$ cat src/rtl/filter_sample_scheduler_pkg.sv
// Shared definitions for the filter sample scheduler: default widths,
// scheduler state encoding, byte-phase constants and a small state helper.
package filter_sample_scheduler_pkg;

  localparam int DATA_W_DEFAULT   = 8;
  localparam int SAMPLE_W_DEFAULT = 16;
  localparam int TIMEOUT_DEFAULT  = 16;

  // Scheduler states; encoding 3'd7 is unused and recovers to ST_IDLE.
  typedef enum logic [2:0] {
    ST_IDLE      = 3'd0,
    ST_START     = 3'd1,
    ST_WAIT_FILT = 3'd2,
    ST_TX_HI     = 3'd3,
    ST_WAIT_HI   = 3'd4,
    ST_TX_LO     = 3'd5,
    ST_WAIT_LO   = 3'd6
  } sched_state_e;

  // Which byte of the pair the next rx_done_tick belongs to.
  localparam logic PHASE_HIGH = 1'b0;
  localparam logic PHASE_LOW  = 1'b1;

  // True for the states that issue a byte to the UART transmitter.
  function automatic logic is_tx_state(input sched_state_e st);
    return (st == ST_TX_HI) || (st == ST_TX_LO);
  endfunction

endpackage

$ cat src/rtl/filter_sample_scheduler_sample_assembler.sv
// Packs received UART bytes (high byte first) into samples and holds at most
// one complete sample until the scheduler consumes it. A sample completing
// while the buffer is occupied and not being consumed is dropped.
module sample_assembler
  import filter_sample_scheduler_pkg::*;
#(
  parameter int DATA_W   = DATA_W_DEFAULT,
  parameter int SAMPLE_W = SAMPLE_W_DEFAULT
) (
  input  logic                clk,
  input  logic                reset,
  input  logic                rx_done_tick,
  input  logic [DATA_W-1:0]   rx_dout,
  input  logic                consume,
  output logic                buf_valid,
  output logic [SAMPLE_W-1:0] buf_data,
  output logic                overrun
);

  logic                phase_r;
  logic [DATA_W-1:0]   hi_byte_r;
  logic                buf_valid_r;
  logic [SAMPLE_W-1:0] buf_data_r;
  logic                overrun_r;

  logic complete_s;
  logic slot_free_s;
  logic load_s;
  logic drop_s;

  // Decide whether this byte closes a pair and whether the buffer can accept it
  always_comb begin
    complete_s  = 1'b0;
    slot_free_s = 1'b0;
    load_s      = 1'b0;
    drop_s      = 1'b0;
    if (rx_done_tick && (phase_r == PHASE_LOW)) begin
      complete_s = 1'b1;
    end else begin
      complete_s = 1'b0;
    end
    // A consume in this cycle frees the slot, so a simultaneous load is legal.
    slot_free_s = (!buf_valid_r) || consume;
    load_s      = complete_s && slot_free_s;
    drop_s      = complete_s && (!slot_free_s);
  end

  // Byte-phase tracker and high-byte holding register
  always_ff @(posedge clk or negedge reset) begin
    if (!reset) begin
      phase_r   <= PHASE_HIGH;
      hi_byte_r <= {DATA_W{1'b0}};
    end else if (rx_done_tick) begin
      if (phase_r == PHASE_HIGH) begin
        hi_byte_r <= rx_dout;
        phase_r   <= PHASE_LOW;
      end else begin
        phase_r   <= PHASE_HIGH;
      end
    end
  end

  // One-deep sample buffer: load wins over consume so the slot stays full
  always_ff @(posedge clk or negedge reset) begin
    if (!reset) begin
      buf_valid_r <= 1'b0;
      buf_data_r  <= {SAMPLE_W{1'b0}};
    end else if (load_s) begin
      buf_valid_r <= 1'b1;
      buf_data_r  <= {hi_byte_r, rx_dout};
    end else if (consume) begin
      buf_valid_r <= 1'b0;
    end
  end

  // One-cycle strobe reporting a dropped sample
  always_ff @(posedge clk or negedge reset) begin
    if (!reset) begin
      overrun_r <= 1'b0;
    end else begin
      overrun_r <= drop_s;
    end
  end

  assign buf_valid = buf_valid_r;
  assign buf_data  = buf_data_r;
  assign overrun   = overrun_r;

endmodule

$ cat src/rtl/filter_sample_scheduler.sv
// Frame-level controller between UART receiver, filter sequencer and UART
// transmitter. Each buffered sample is started into the filter, the result is
// awaited with a timeout, and the 16-bit result is sent as two bytes.
module filter_sample_scheduler
  import filter_sample_scheduler_pkg::*;
#(
  parameter int DATA_W   = DATA_W_DEFAULT,
  parameter int SAMPLE_W = SAMPLE_W_DEFAULT,
  parameter int TIMEOUT  = TIMEOUT_DEFAULT
) (
  input  logic                clk,
  input  logic                reset,
  input  logic                rx_done_tick,
  input  logic [DATA_W-1:0]   rx_dout,
  input  logic                filt_listo,
  input  logic [SAMPLE_W-1:0] filt_result,
  input  logic                tx_done_tick,
  input  logic                clear_err,
  output logic                filt_start,
  output logic [SAMPLE_W-1:0] filt_sample,
  output logic                tx_start,
  output logic [DATA_W-1:0]   tx_din,
  output logic                busy,
  output logic                overrun,
  output logic                err_overrun,
  output logic                err_timeout
);

  localparam int              CNT_W    = $clog2(TIMEOUT);
  localparam logic [CNT_W-1:0] CNT_LAST = CNT_W'(TIMEOUT - 1);
  localparam logic [CNT_W-1:0] CNT_ONE  = {{(CNT_W-1){1'b0}}, 1'b1};

  sched_state_e        state_r;
  sched_state_e        state_nxt_s;
  logic [CNT_W-1:0]    cnt_r;
  logic [DATA_W-1:0]   res_lo_r;
  logic                filt_start_r;
  logic [SAMPLE_W-1:0] filt_sample_r;
  logic                tx_start_r;
  logic [DATA_W-1:0]   tx_din_r;
  logic                err_overrun_r;
  logic                err_timeout_r;

  logic                buf_valid_s;
  logic [SAMPLE_W-1:0] buf_data_s;
  logic                overrun_s;
  logic                consume_s;
  logic                listo_take_s;
  logic                timeout_hit_s;

  // The buffer is released in the START cycle, after its data was captured.
  assign consume_s = (state_r == ST_START);

  sample_assembler #(
    .DATA_W   (DATA_W),
    .SAMPLE_W (SAMPLE_W)
  ) u_assembler (
    .clk          (clk),
    .reset        (reset),
    .rx_done_tick (rx_done_tick),
    .rx_dout      (rx_dout),
    .consume      (consume_s),
    .buf_valid    (buf_valid_s),
    .buf_data     (buf_data_s),
    .overrun      (overrun_s)
  );

  // Next-state decode plus the two qualified filter events
  always_comb begin
    state_nxt_s   = state_r;
    listo_take_s  = 1'b0;
    timeout_hit_s = 1'b0;
    case (state_r)
      ST_IDLE: begin
        if (buf_valid_s) begin
          state_nxt_s = ST_START;
        end else begin
          state_nxt_s = ST_IDLE;
        end
      end
      ST_START: begin
        state_nxt_s = ST_WAIT_FILT;
      end
      ST_WAIT_FILT: begin
        // listo on the terminal count still counts as a completion
        if (filt_listo) begin
          listo_take_s = 1'b1;
          state_nxt_s  = ST_TX_HI;
        end else if (cnt_r == CNT_LAST) begin
          timeout_hit_s = 1'b1;
          state_nxt_s   = ST_IDLE;
        end else begin
          state_nxt_s = ST_WAIT_FILT;
        end
      end
      ST_TX_HI: begin
        state_nxt_s = ST_WAIT_HI;
      end
      ST_WAIT_HI: begin
        if (tx_done_tick) begin
          state_nxt_s = ST_TX_LO;
        end else begin
          state_nxt_s = ST_WAIT_HI;
        end
      end
      ST_TX_LO: begin
        state_nxt_s = ST_WAIT_LO;
      end
      ST_WAIT_LO: begin
        if (tx_done_tick) begin
          state_nxt_s = ST_IDLE;
        end else begin
          state_nxt_s = ST_WAIT_LO;
        end
      end
      default: begin
        state_nxt_s = ST_IDLE;
      end
    endcase
  end

  // Scheduler state register
  always_ff @(posedge clk or negedge reset) begin
    if (!reset) begin
      state_r <= ST_IDLE;
    end else begin
      state_r <= state_nxt_s;
    end
  end

  // Filter timeout counter: cleared in START, advances each idle WAIT_FILT cycle
  always_ff @(posedge clk or negedge reset) begin
    if (!reset) begin
      cnt_r <= {CNT_W{1'b0}};
    end else if (state_r == ST_START) begin
      cnt_r <= {CNT_W{1'b0}};
    end else if ((state_r == ST_WAIT_FILT) && !listo_take_s && !timeout_hit_s) begin
      cnt_r <= cnt_r + CNT_ONE;
    end
  end

  // Filter-side outputs, registered so they line up with the START state
  always_ff @(posedge clk or negedge reset) begin
    if (!reset) begin
      filt_start_r  <= 1'b0;
      filt_sample_r <= {SAMPLE_W{1'b0}};
    end else begin
      filt_start_r <= (state_nxt_s == ST_START);
      if ((state_r == ST_IDLE) && (state_nxt_s == ST_START)) begin
        filt_sample_r <= buf_data_s;
      end
    end
  end

  // Result capture and transmit byte/strobe; the high byte goes straight to tx_din
  always_ff @(posedge clk or negedge reset) begin
    if (!reset) begin
      res_lo_r   <= {DATA_W{1'b0}};
      tx_start_r <= 1'b0;
      tx_din_r   <= {DATA_W{1'b0}};
    end else begin
      tx_start_r <= is_tx_state(state_nxt_s);
      if (listo_take_s) begin
        res_lo_r <= filt_result[DATA_W-1:0];
        tx_din_r <= filt_result[SAMPLE_W-1:DATA_W];
      end else if ((state_r == ST_WAIT_HI) && (state_nxt_s == ST_TX_LO)) begin
        tx_din_r <= res_lo_r;
      end
    end
  end

  // Sticky error flags: a new error in the same cycle beats clear_err
  always_ff @(posedge clk or negedge reset) begin
    if (!reset) begin
      err_overrun_r <= 1'b0;
      err_timeout_r <= 1'b0;
    end else begin
      if (overrun_s) begin
        err_overrun_r <= 1'b1;
      end else if (clear_err) begin
        err_overrun_r <= 1'b0;
      end
      if (timeout_hit_s) begin
        err_timeout_r <= 1'b1;
      end else if (clear_err) begin
        err_timeout_r <= 1'b0;
      end
    end
  end

  assign filt_start  = filt_start_r;
  assign filt_sample = filt_sample_r;
  assign tx_start    = tx_start_r;
  assign tx_din      = tx_din_r;
  assign busy        = (state_r != ST_IDLE) || buf_valid_s;
  assign overrun     = overrun_s;
  assign err_overrun = err_overrun_r;
  assign err_timeout = err_timeout_r;

endmodule

$ cat config.mk
export PLATFORM = ihp-sg13g2
export DESIGN_NAME = filter_sample_scheduler
export DESIGN_NICKNAME = d
export VERILOG_FILES = /design/src/rtl/filter_sample_scheduler_pkg.sv /design/src/rtl/filter_sample_scheduler_sample_assembler.sv /design/src/rtl/filter_sample_scheduler.sv
export SDC_FILE = /design/constraint.sdc
export NUM_CORES = 1
export LEC_CHECK = 0
export ABC_AREA = 0
export ABC_CLOCK_PERIOD_IN_PS = 1250
export BUFFER_PORTS_ARGS = -buffer_cell sg13g2_buf_4
export CORE_ASPECT_RATIO = 1.25
export CORE_MARGIN = 22
export CORE_UTILIZATION = 36
export DETAILED_ROUTE_END_ITERATION = 10
export PLACE_DENSITY = 0.63
export RECOVER_POWER = 25
export SLEW_MARGIN = 20
export SYNTH_ARGS = -nofsm -noshare
export SYNTH_HDL_FRONTEND = slang
export SYNTH_SLANG_ARGS = --single-unit
$ cat constraint.sdc
create_clock -name clk -period 1.25 [get_ports clk]
set_input_delay 0.0625 -clock clk [delete_from_list [all_inputs] [get_ports clk]]
set_output_delay 0.0625 -clock clk [all_outputs]
set_load 0.03 [all_outputs]
==> key figures, run 1 <==
Logic synthesis
  • Cell variety after synth: 27
  • Yosys reg bits: 70
  • Register area share after synthesis: 0.6508
  • Post-synthesis cell area: 5269 um2
  • Syn Nets: 225
  • Ys flop type: dfrbpq_1
  • Mapped Cells: 195
  • Synthesized area per cell: 27.02 um2
  • Synthesis warning total: 1

Route
  • Antenna Nets Post-Route: 0
  • WL/cell: 27.21 um
  • Vias: 1816
  • Remaining DRCs: 0
  • Via density: 5.657
  • Initial DRT Pass Iterations: 3
  • DR iter-0 viols: 48
  • Drt total wl: 8735 um

Layout
  • Fill count: 796
  • FF+latch area: 3429 um2
  • Most common cell after layout, fill and taps aside: dfrbpq_1
  • Layout Utilization: 0.4850
  • Area of the multi-input gates: approximately 1600 um2
  • Area Overhead vs Synth: 31.51%
  • ANT cells: 0
  • Final nets: 343
  • Most frequent cells in the layout: 70 x dfrbpq_1, 58 x mux2_1, 55 x buf_4
  • Share of cells above drive strength 1: 0.2617

Power
  • Sw frac: 0.2288
  • Switching pwr: 2.049 mW
  • Seq pwr share: 0.542
  • Cell-internal power: slightly below 7 mW
  • Clk pwr share: 0.177
  • Logic pwr share: 0.281
  • Lkg Pwr: just over 500 nW
  • Cell Pwr Density: 1292 nW/um2
  • Peak VDD IR: 0.007928 V
  • Pwr Total: 8.956 mW

Critical path
  • Worst path slowest cell: dfrbpq_1
  • Worst path cell trace: buf_1, nand3b_1, o21ai_1, and2_1, buf_8, mux2_1
  • Worst path bufs/invs: 2
  • Worst Path Required: 1.46 ns
  • Critical path arrival: 1.34 ns
  • CP max FO: 7
  • Critical path class: register to register
  • Largest stage delay, worst path: 0.19 ns
  • CP delay by family, top: simple AND/OR/NAND/NOR gates
  • Worst setup EP type: register
  • Critical Path Start Type: register

Clocking
  • CTS sink count: 70
  • Post-CTS resize count: 0
  • H-tree levels: 4
  • CTS tree: done
  • Clock transition at path regs: 0.03 ns
  • Setup Fix Bufs, Post-CTS: 0
  • Root Driver: buf_4
  • Clock Path Buffers: 2
  • CTS Hold Bufs: 21
  • CTS Buf Count: 17
  • Worst-Skew Late Latency: 0.33 ns

GRT
  • Metal3 usage: 0.07643
  • GR Util All Layers: 0.04751
  • GR Util Metal4: 0
  • Number of global-route vias before repair: 2045
  • First-pass GRT wire length: approximately 14000 um
  • Initial antenna violation count: 0
  • Total gr overflow: 0
  • GRT Metal2 Usage: 0.1195
  • Gr busiest metal: Metal2
  • Pin count of the biggest net entering global routing: 17

Floorplan
  • Area of the core: 14290 um2
  • TAP cells: 0
  • Ports: 60
  • Row cnt: 35
  • Die W: 152.2 um
  • Initial core utilization: 0.3688
  • Die area: ~27000 um2
  • Die Height: 179.3 um

Timing
  • Unrepaired setup endpoints after global routing: false
  • Worst relative slew slack: 0.8979
  • Max-slew violation count: 0
  • Fin crit period: 1.132 ns
  • Period utilization: 0.9057
  • Clock Skews: 0.002056 ns
  • Max-fanout violation count: 1
  • Maximum clock rate: slightly below 900 MHz
  • Final setup margin: 0.1179 ns
  • Worst slew pin tran: 0.2559 ns
  • Setup TNS: 0 ns
  • Setup violations, final: 0
  • Fin. Hold Viols: 0

Placed design
  • Pre-CTS WS: between 0.1 and 0.15 ns
  • HPWL after DPL: 6756 um
  • PortBufs: 59
  • GPL Wtd Cong: 0.5250

Worst hold path
  • Hold Crit Class: primary input to register

Job
  • Max_cap viols: 0

Status
  • Outcome: complete, but fails checks
  • Failing checks: fanout limit
## cells in the mapped netlist (2+ instances only)
| library cell | count | share of area |
|---|---|---|
| nor3_1 | 5 | 0.0086 |
| and4_1 | 2 | 0.0055 |
| and2_1 | 2 | 0.0034 |
| a21oi_1 | 7 | 0.012 |
| inv_1 | 6 | 0.0062 |
| mux2_2 | 6 | 0.023 |
| o21ai_1 | 7 | 0.012 |
| buf_1 | 3 | 0.0041 |
| nand4_1 | 2 | 0.0041 |
| buf_16 | 2 | 0.017 |
| mux2_1 | 58 | 0.20 |
| nor2b_1 | 2 | 0.0034 |
| nor2_1 | 2 | 0.0028 |
| nand2b_2 | 2 | 0.0055 |
| nand2_1 | 6 | 0.0083 |
| nand2b_1 | 2 | 0.0034 |
| dfrbpq_1 | 70 | 0.65 |
| buf_8 | 2 | 0.0090 |
## final cells by class
type	count	area share
Inverter	6	0.004713
Clock inverter	10	0.007855
Multi-Input combinational cell	111	0.2357
Clock buffer	17	0.05656
Timing Repair Buffer	107	0.2003
Sequential cell	70	0.4949
## worst paths after layout
kind / start / to / slack [ns] / cells past startpoint
setup / recovery: state_r[2] / tx_din[6] / 0.12 / 6
hold / removal: filt_result[14] / tx_din[6] / 0.02 / 3
setup reg to reg: state_r[2] / tx_din[6] / 0.12 / 6
hold reg to reg: u_assembler.overrun / err_overrun / 0.28 / 1
max in group asynchronous: reset / tx_din[7] / 0.35 / 4
min in group asynchronous: reset / cnt_r[1] / 0.37 / 2
## stage by stage
stage                     hold WS, ns  cells  area [um2]
after floorplan                0.1357    195        5269
after global placement         0.2107    272        6183
after detailed placement       0.2131    272        6183
after CTS                    0.006007    320        6973
after global routing         0.003475    321        6929
final                         0.02127    321        6929
## worst register-to-register path: stages (launching register included)
cell	delay, ns
dfrbpq_1	0.19
buf_1	0.16
nand3b_1	0.14
o21ai_1	0.06
and2_1	0.19
buf_8	0.13
mux2_1	0.15
## routing by layer
layer / up-vias / share of wire / wire length [um]
Metal1: 996 / - / -
Metal2: 814 / 0.54 / 4757
Metal3: 6 / 0.45 / 3961
Metal4: 0 / 0.0018 / 16
Metal5: - / 0 / 0
## power groups by stage
stage                     clock network [mW]  logic, mW  registers, mW
after floorplan                            0       1.40           5.17
after global placement                     0       2.52           4.88
after detailed placement                   0       2.57           4.89
after CTS                               1.63       2.61           4.87
after global routing                    1.72       2.72           4.94
final                                   1.59       2.52           4.85
## registers in the layout (all words and copies together), names as in the netlist, 3 cells and up
| register | cells |
|---|---|
| u_assembler.buf_data | 16 |
| res_lo_r | 8 |
| cnt_r | 4 |
| filt_sample | 16 |
| state_r | 3 |
| u_assembler.hi_byte_r | 8 |
| tx_din | 8 |
## cells by family (layout without fill, tap and decap cells)
family,count (synthesis),after routing,share of synthesized area
multiplexers,64,64,0.2225
AO/OA/AOI/OAI,16,16,0.02857
buffers and inverters,14,140,0.03926
XOR/XNOR,1,1,0.002755
AND/OR/NAND/NOR,30,30,0.05613
flip-flops,70,70,0.6508
Note: power is estimated with default switching activity, not from simulation.
==> inputs of run 2 (changes only) <==
--- a/config.mk
+++ b/config.mk
@@ -5,12 +5,13 @@
 export SDC_FILE = /design/constraint.sdc
 export NUM_CORES = 1
 export LEC_CHECK = 0
-export ABC_AREA = 0
+export ABC_AREA = 1
 export ABC_CLOCK_PERIOD_IN_PS = 1250
 export BUFFER_PORTS_ARGS = -buffer_cell sg13g2_buf_4
 export CORE_ASPECT_RATIO = 1.25
 export CORE_MARGIN = 22
 export CORE_UTILIZATION = 36
+export CTS_CLUSTER_SIZE = 6
 export DETAILED_ROUTE_END_ITERATION = 10
 export PLACE_DENSITY = 0.63
 export RECOVER_POWER = 25
==> run 2 against run 1 <==
- the run still ends with fanout limit unresolved
- die area grew 1.0%
- global-route usage is 0.10 points higher
- maximum frequency grew 4.9%
- worst hold slack improved by 0.25 ns
- total power shrank 2.6%
- non-clock buffer count up 11
- critical endpoint is now res_lo_r[0]
==> key figures, run 2 <==
Power
  • Sw frac: 0.2494
  • Cell Pwr Density: around 1200 nW/um2
  • Peak VDD IR: 0.01561 V
  • Switching pwr: around 2.2 mW
  • Seq pwr share: 0.549
  • Cell-internal power: ~6.5 mW
  • Clk pwr share: 0.184
  • Logic pwr share: 0.267
  • Lkg Pwr: 508.3 nW

Logic synthesis
  • Mapped Cells: about 270
  • Register area share after synthesis: 0.6418
  • Most frequent cells after synthesis: 70 x dfrbpq_1, 40 x nand2_1, 35 x o21ai_1, 25 x inv_1
  • Synthesized area per cell: 20.09 um2
  • Post-synthesis cell area: 5343 um2
  • Syn Nets: 296
  • Top-count cell post-synth: dfrbpq_1
  • Share of Yosys cell area claimed by the top area cell type: 0.6418
  • Largest area contributor in the netlist: dfrbpq_1
  • Synthesis warning total: 1
  • Cell variety after synth: 28
  • Largest cells by area after synthesis: dfrbpq_1 64%, o21ai_1 5.9%, nand2_1 5.4%
  • Ys flop type: dfrbpq_1
  • Yosys reg bits: 70

Floorplan
  • Area of the core: about 14000 um2
  • Initial core utilization: 0.3723
  • Die Height: 180.2 um
  • Die area: around 28000 um2
  • Ports: 60
  • Row cnt: 35
  • Die W: around 150 um
  • TAP cells: 0

Critical path
  • Worst reg2reg startpoint: state_r[2]
  • R2r setup slk: 0.17 ns
  • Worst path slowest cell: dfrbpq_1
  • Critical Path Start Type: register
  • Largest stage delay, worst path: 0.21 ns
  • CP max FO: 8
  • Critical path class: register to register
  • Worst path cell trace: inv_4, nand2_2, nor2_2, nand2_2, buf_1, mux2_2
  • R2R depth: 6
  • Worst setup EP type: register
  • Crit-path most repeated cell: nand2_2
  • Worst Path Required: ~1.5 ns
  • Critical path arrival: ~1.3 ns
  • Worst reg2reg endpoint: res_lo_r[0]

GRT
  • Initial antenna violation count: 0
  • Total gr overflow: 0
  • GR Util All Layers: 0.04853
  • Number of global-route vias before repair: 2363
  • First-pass GRT wire length: roughly 15000 um
  • Pin count of the biggest net entering global routing: 17

Timing
  • Final setup margin: 0.1708 ns
  • Max-fanout violation count: 1
  • Setup TNS: 0 ns
  • Fin. Hold Viols: 0
  • Period utilization: 0.8634
  • Maximum clock rate: 926.6 MHz
  • Worst slew pin tran: 0.2289 ns
  • Fin crit period: about 1.1 ns
  • Setup violations, final: 0
  • Clock Skews: 0.006323 ns
  • Hold WS: 0.2731 ns
  • Worst relative slew slack: 0.9087
  • Max-slew violation count: 0
  • Unrepaired setup endpoints after global routing: false

Worst hold path
  • Hold Path End: u_assembler.phase_r
  • Hold Crit Class: primary input to register
  • Min-Delay Startpoint: rx_done_tick
  • Hold Path Cell Cnt: 3

Placed design
  • PortBufs: 59
  • Pre-CTS WS: 0.1862 ns
  • GPL Wtd Cong: 0.5341
  • HPWL after DPL: 7001 um

Route
  • Drt total wl: 9144 um
  • DR iter-0 viols: 52
  • Initial DRT Pass Iterations: 4
  • Remaining DRCs: 0
  • Vias: 2163
  • Via density: 5.421
  • Antenna Nets Post-Route: 0
  • WL/cell: 22.92 um

Clocking
  • H-tree levels: 4
  • Post-CTS resize count: 0
  • CTS Buf Count: 17
  • CTS tree: done
  • Clock Path Buffers: 2
  • Root Driver: buf_4
  • CTS sink count: 70
  • Worst-Skew Late Latency: 0.34 ns
  • Clock transition at path regs: 0.03 ns

Status
  • Failing checks: fanout limit
  • Outcome: complete, but fails checks

Layout
  • Most frequent cells in the layout: 70 x dfrbpq_1, 60 x buf_4, 41 x nand2_1
  • Share of cells above drive strength 1: 0.2356
  • Most common cell after layout, fill and taps aside: dfrbpq_1
  • Final nets: 421
  • Area Overhead vs Synth: 33.01%
  • ANT cells: 0

Job
  • Max_cap viols: 0
run 2: changes by cell type after synthesis, moves of 10 or more:
cell     delta
nor2_1     +15
nand3_1    +10
mux2_1     -49
a21oi_1    +10
inv_1      +19
nand2_1    +34
o21ai_1    +28
run 2: cells by family (layout without fill, tap and decap cells):
family,count (synthesis),in the layout,share of synthesized area
buffers and inverters,39,172,0.07233
and+or+nand+nor,84,84,0.1280
xor gates and xnor gates,3,3,0.008149
AOI/OAI and AO/OA,54,54,0.09304
muxes,16,16,0.05671
DFF,70,70,0.6418
run 2: stage by stage:
stage	total power, mW	util	cells	cell area (um2)
detailed placement	7.132	0.4322	343	6203
global route	9.163	0.4952	399	7107
CTS	8.823	0.4963	399	7123
finish	8.720	0.4952	399	7107
floorplan	6.297	-	266	5343
global placement	7.068	0.4322	343	6203
run 2: what timing repair did:
action,CTS,global route
hold endpoints to repair,48,0
hold buffers,29,0
setup buffers,0,0
run 2: worst max path at each step:
stage / start / endpoint / cells after the start
after floorplan: state_r[0] / u_assembler.buf_data[10] / 8
after global placement: state_r[2] / res_lo_r[5] / 6
after detailed placement: state_r[2] / res_lo_r[5] / 6
after CTS: state_r[2] / res_lo_r[0] / 6
after global routing: state_r[1] / res_lo_r[0] / 5
final: state_r[2] / res_lo_r[0] / 6
run 2: per-layer routing:
metal | up-vias | wire (um) | global-route usage
Metal2 | 957 | 5181 | 0.1221
Metal3 | 20 | 3876 | 0.07705
Metal5 | - | 0 | 0
Metal4 | 0 | 86 | 0
Metal1 | 1186 | - | -
run 2: cell type report:
cell class | instances | area [um2]
Inverter | 27 | 154.2
Sequential cell | 70 | 3429
Fill cell | 819 | 7245
Clock buffer | 17 | 391.9
Timing Repair Buffer | 118 | 1553
Multi-Input combinational cell | 157 | 1524
Clock inverter | 10 | 54.43
run 2: worst max-delay path, delay by kind of cell, from the launching register on:
| kind | cells | cell delay (ns) |
|---|---|---|
| and+or+nand+nor | 3 | 0.33 |
| buffers and inverters | 2 | 0.24 |
| DFF | 1 | 0.21 |
| muxes | 1 | 0.18 |
run 2: power groups by stage:
| stage | sequential, mW | combinational (mW) | clock (mW) |
|---|---|---|---|
| finish | 4.79 | 2.32 | 1.61 |
| global route | 4.87 | 2.56 | 1.73 |
| CTS | 4.80 | 2.38 | 1.65 |
| detailed placement | 4.83 | 2.31 | 0 |
| global placement | 4.81 | 2.26 | 0 |
| floorplan | 5.12 | 1.17 | 0 |
==> inputs of run 3 (changes only) <==
--- a/config.mk
+++ b/config.mk
@@ -10,10 +10,10 @@
 export BUFFER_PORTS_ARGS = -buffer_cell sg13g2_buf_4
 export CORE_ASPECT_RATIO = 1.25
 export CORE_MARGIN = 22
-export CORE_UTILIZATION = 36
+export CORE_UTILIZATION = 55
 export CTS_CLUSTER_SIZE = 6
 export DETAILED_ROUTE_END_ITERATION = 10
-export PLACE_DENSITY = 0.63
+export PLACE_DENSITY = 0.88
 export RECOVER_POWER = 25
 export SLEW_MARGIN = 20
 export SYNTH_ARGS = -nofsm -noshare
==> run 3 against run 2 <==
- the run still ends with fanout limit unresolved
- routed wire length grew 10%
- register-to-register slack lost 0.09 ns
- sequential cell count is the same
- total power grew 0.77%
- sequential power grew 0.8%
==> key figures, run 3 (synthesized netlist as in run 2, its figures left out) <==
Clocking
  • Root Driver: buf_4
  • CTS sink count: 70
  • H-tree levels: 4
  • Setup Fix Bufs, Post-CTS: 0
  • CTS tree: done
  • Clock Path Buffers: 2
  • CTS Buf Count: 17
  • Clock transition at path regs: 0.03 ns
  • Worst-Skew Late Latency: about 0.33 ns

Critical path
  • Worst setup EP type: register
  • Worst path cell trace: inv_4, nand2_2, nor2_2, inv_1, nor3_1, a21o_1, dlygate4sd3_1
  • Critical path arrival: between 1 and 1.5 ns
  • Worst path bufs/invs: 3
  • Critical Path Start Type: register
  • Worst Path Required: 1.46 ns
  • Largest stage delay, worst path: 0.36 ns
  • Critical path class: register to register
  • CP delay by family, top: buffers and inverters
  • Worst path slowest cell: dlygate4sd3_1
  • CP max FO: 5

Timing
  • Worst relative slew slack: 0.9094
  • Max-fanout violation count: 1
  • Maximum clock rate: around 860 MHz
  • Max-slew violation count: 0
  • Fin. Hold Viols: 0
  • Setup violations, final: 0
  • Final setup margin: 0.08266 ns
  • Setup TNS: 0 ns
  • Worst slew pin tran: 0.2273 ns
  • Unrepaired setup endpoints after global routing: false
  • Hold WS: between 0.2 and 0.3 ns
  • Fin crit period: between 1 and 1.5 ns
  • Clock Skews: ~0.0029 ns
  • Period utilization: 0.9339

Floorplan
  • Initial core utilization: 0.5747
  • Die Height: ~150 um
  • Die W: around 130 um
  • Ports: 60
  • Die area: slightly above 20000 um2
  • Row cnt: 28
  • Area of the core: 9297 um2
  • TAP cells: 0

Job
  • Max_cap viols: 0

Route
  • Metal3 wire len: 3914 um
  • Via density: 5.668
  • DR iter-0 viols: approximately 130
  • Drt total wl: 10080 um
  • Metal4 wire len: 196 um
  • Remaining DRCs: 0
  • WL/cell: 25.39 um
  • Vias: approximately 2300
  • Antenna Nets Post-Route: 0
  • Metal2 Wirelength: 5968 um
  • Initial DRT Pass Iterations: 4

GRT
  • Pin count of the biggest net entering global routing: 17
  • First-pass GRT wire length: 15600 um
  • Total gr overflow: 0
  • Initial antenna violation count: 0
  • GR Util All Layers: 0.07122
  • Number of global-route vias before repair: around 2300

Power
  • Cell-internal power: 6.516 mW
  • Seq pwr share: 0.549
  • Switching pwr: 2.270 mW
  • Cell Pwr Density: 1240 nW/um2
  • Lkg Pwr: 204.5 nW
  • Logic pwr share: 0.269
  • Sw frac: 0.2584
  • Clk pwr share: 0.182
  • Pwr Total: 8.787 mW
  • Peak VDD IR: 0.01024 V

Worst hold path
  • Hold Crit Class: primary input to register

Status
  • Outcome: complete, but fails checks
  • Failing checks: fanout limit

Placed design
  • HPWL after DPL: approximately 7000 um
  • Pre-CTS WS: 0.2285 ns
  • GPL Wtd Cong: 0.5287
  • PortBufs: 59

Layout
  • Final nets: 419
  • ANT cells: 0
  • Share of cells above drive strength 1: 0.2292
  • Layout Utilization: 0.7623
  • Area Overhead vs Synth: 32.63%
  • Most frequent cells in the layout: 70 x dfrbpq_1, 56 x buf_4, 39 x nand2_1
  • Most common cell after layout, fill and taps aside: dfrbpq_1
run 3: changes by cell type in the layout (fill, tap and decap cells not counted), sizes merged:
cell / change
dlygate4sd2: +1
dlygate4sd3: +1
buf: -4
run 3: through the flow:
stage                     area [um2]  instances
final                           7087        397
after global routing            7087        397
after CTS                       7105        397
after detailed placement        6169        340
after global placement          6169        340
after floorplan                 5343        266
run 3: worst min-delay path: stages:
cell and delay, ns:
dlygate4sd3_1 0.36, buf_4 0.08, xor2_1 0.05
run 3: power by group through the flow:
| stage | Combinational, mW | Sequential [mW] | Clock, mW |
|---|---|---|---|
| 2_1_floorplan | 1.17 | 5.12 | 0 |
| 3_3_place_gp | 2.21 | 4.81 | 0 |
| 3_5_place_dp | 2.30 | 4.84 | 0 |
| 4_1_cts | 2.37 | 4.82 | 1.63 |
| 5_1_grt | 2.57 | 4.89 | 1.71 |
| 6_report | 2.36 | 4.83 | 1.60 |
run 3: per-layer routing:
layer,global-route usage,part of all wire,up-vias
Metal1,-,-,1181
Metal2,0.1998,0.59,1029
Metal3,0.09790,0.39,40
Metal4,0,0.019,0
Metal5,0,0,-
run 3: worst paths after layout:
kind                                               from                        to  slack (ns)  depth (start not counted)
worst max-delay path                         state_r[2]               err_timeout        0.08                          7
worst max register to register               state_r[2]               err_timeout        0.08                          7
worst min-delay path                       rx_done_tick       u_assembler.phase_r        0.26                          3
worst min register to register  u_assembler.buf_data[6]   u_assembler.buf_data[6]        0.29                          2
min in group asynchronous                         reset  u_assembler.buf_data[15]        0.41                          2
max in group asynchronous                         reset                 tx_din[4]        0.33                          4
run 3: final cells by class:
| class | instances | area (um2) |
|---|---|---|
| inverter | 27 | 154.2 |
| clock buffer | 17 | 391.9 |
| multi-input combinational | 157 | 1535 |
| clock inverter | 10 | 54.43 |
| timing repair buffer | 116 | 1522 |
| sequential | 70 | 3429 |
| fill | 369 | 2210 |
run 3: timing repair:
action | CTS | global route
hold buffers | 30 | 0
endpoints found under the setup margin | 0 | 1
endpoints found under the hold margin | 48 | 0
resized for setup | 0 | 3
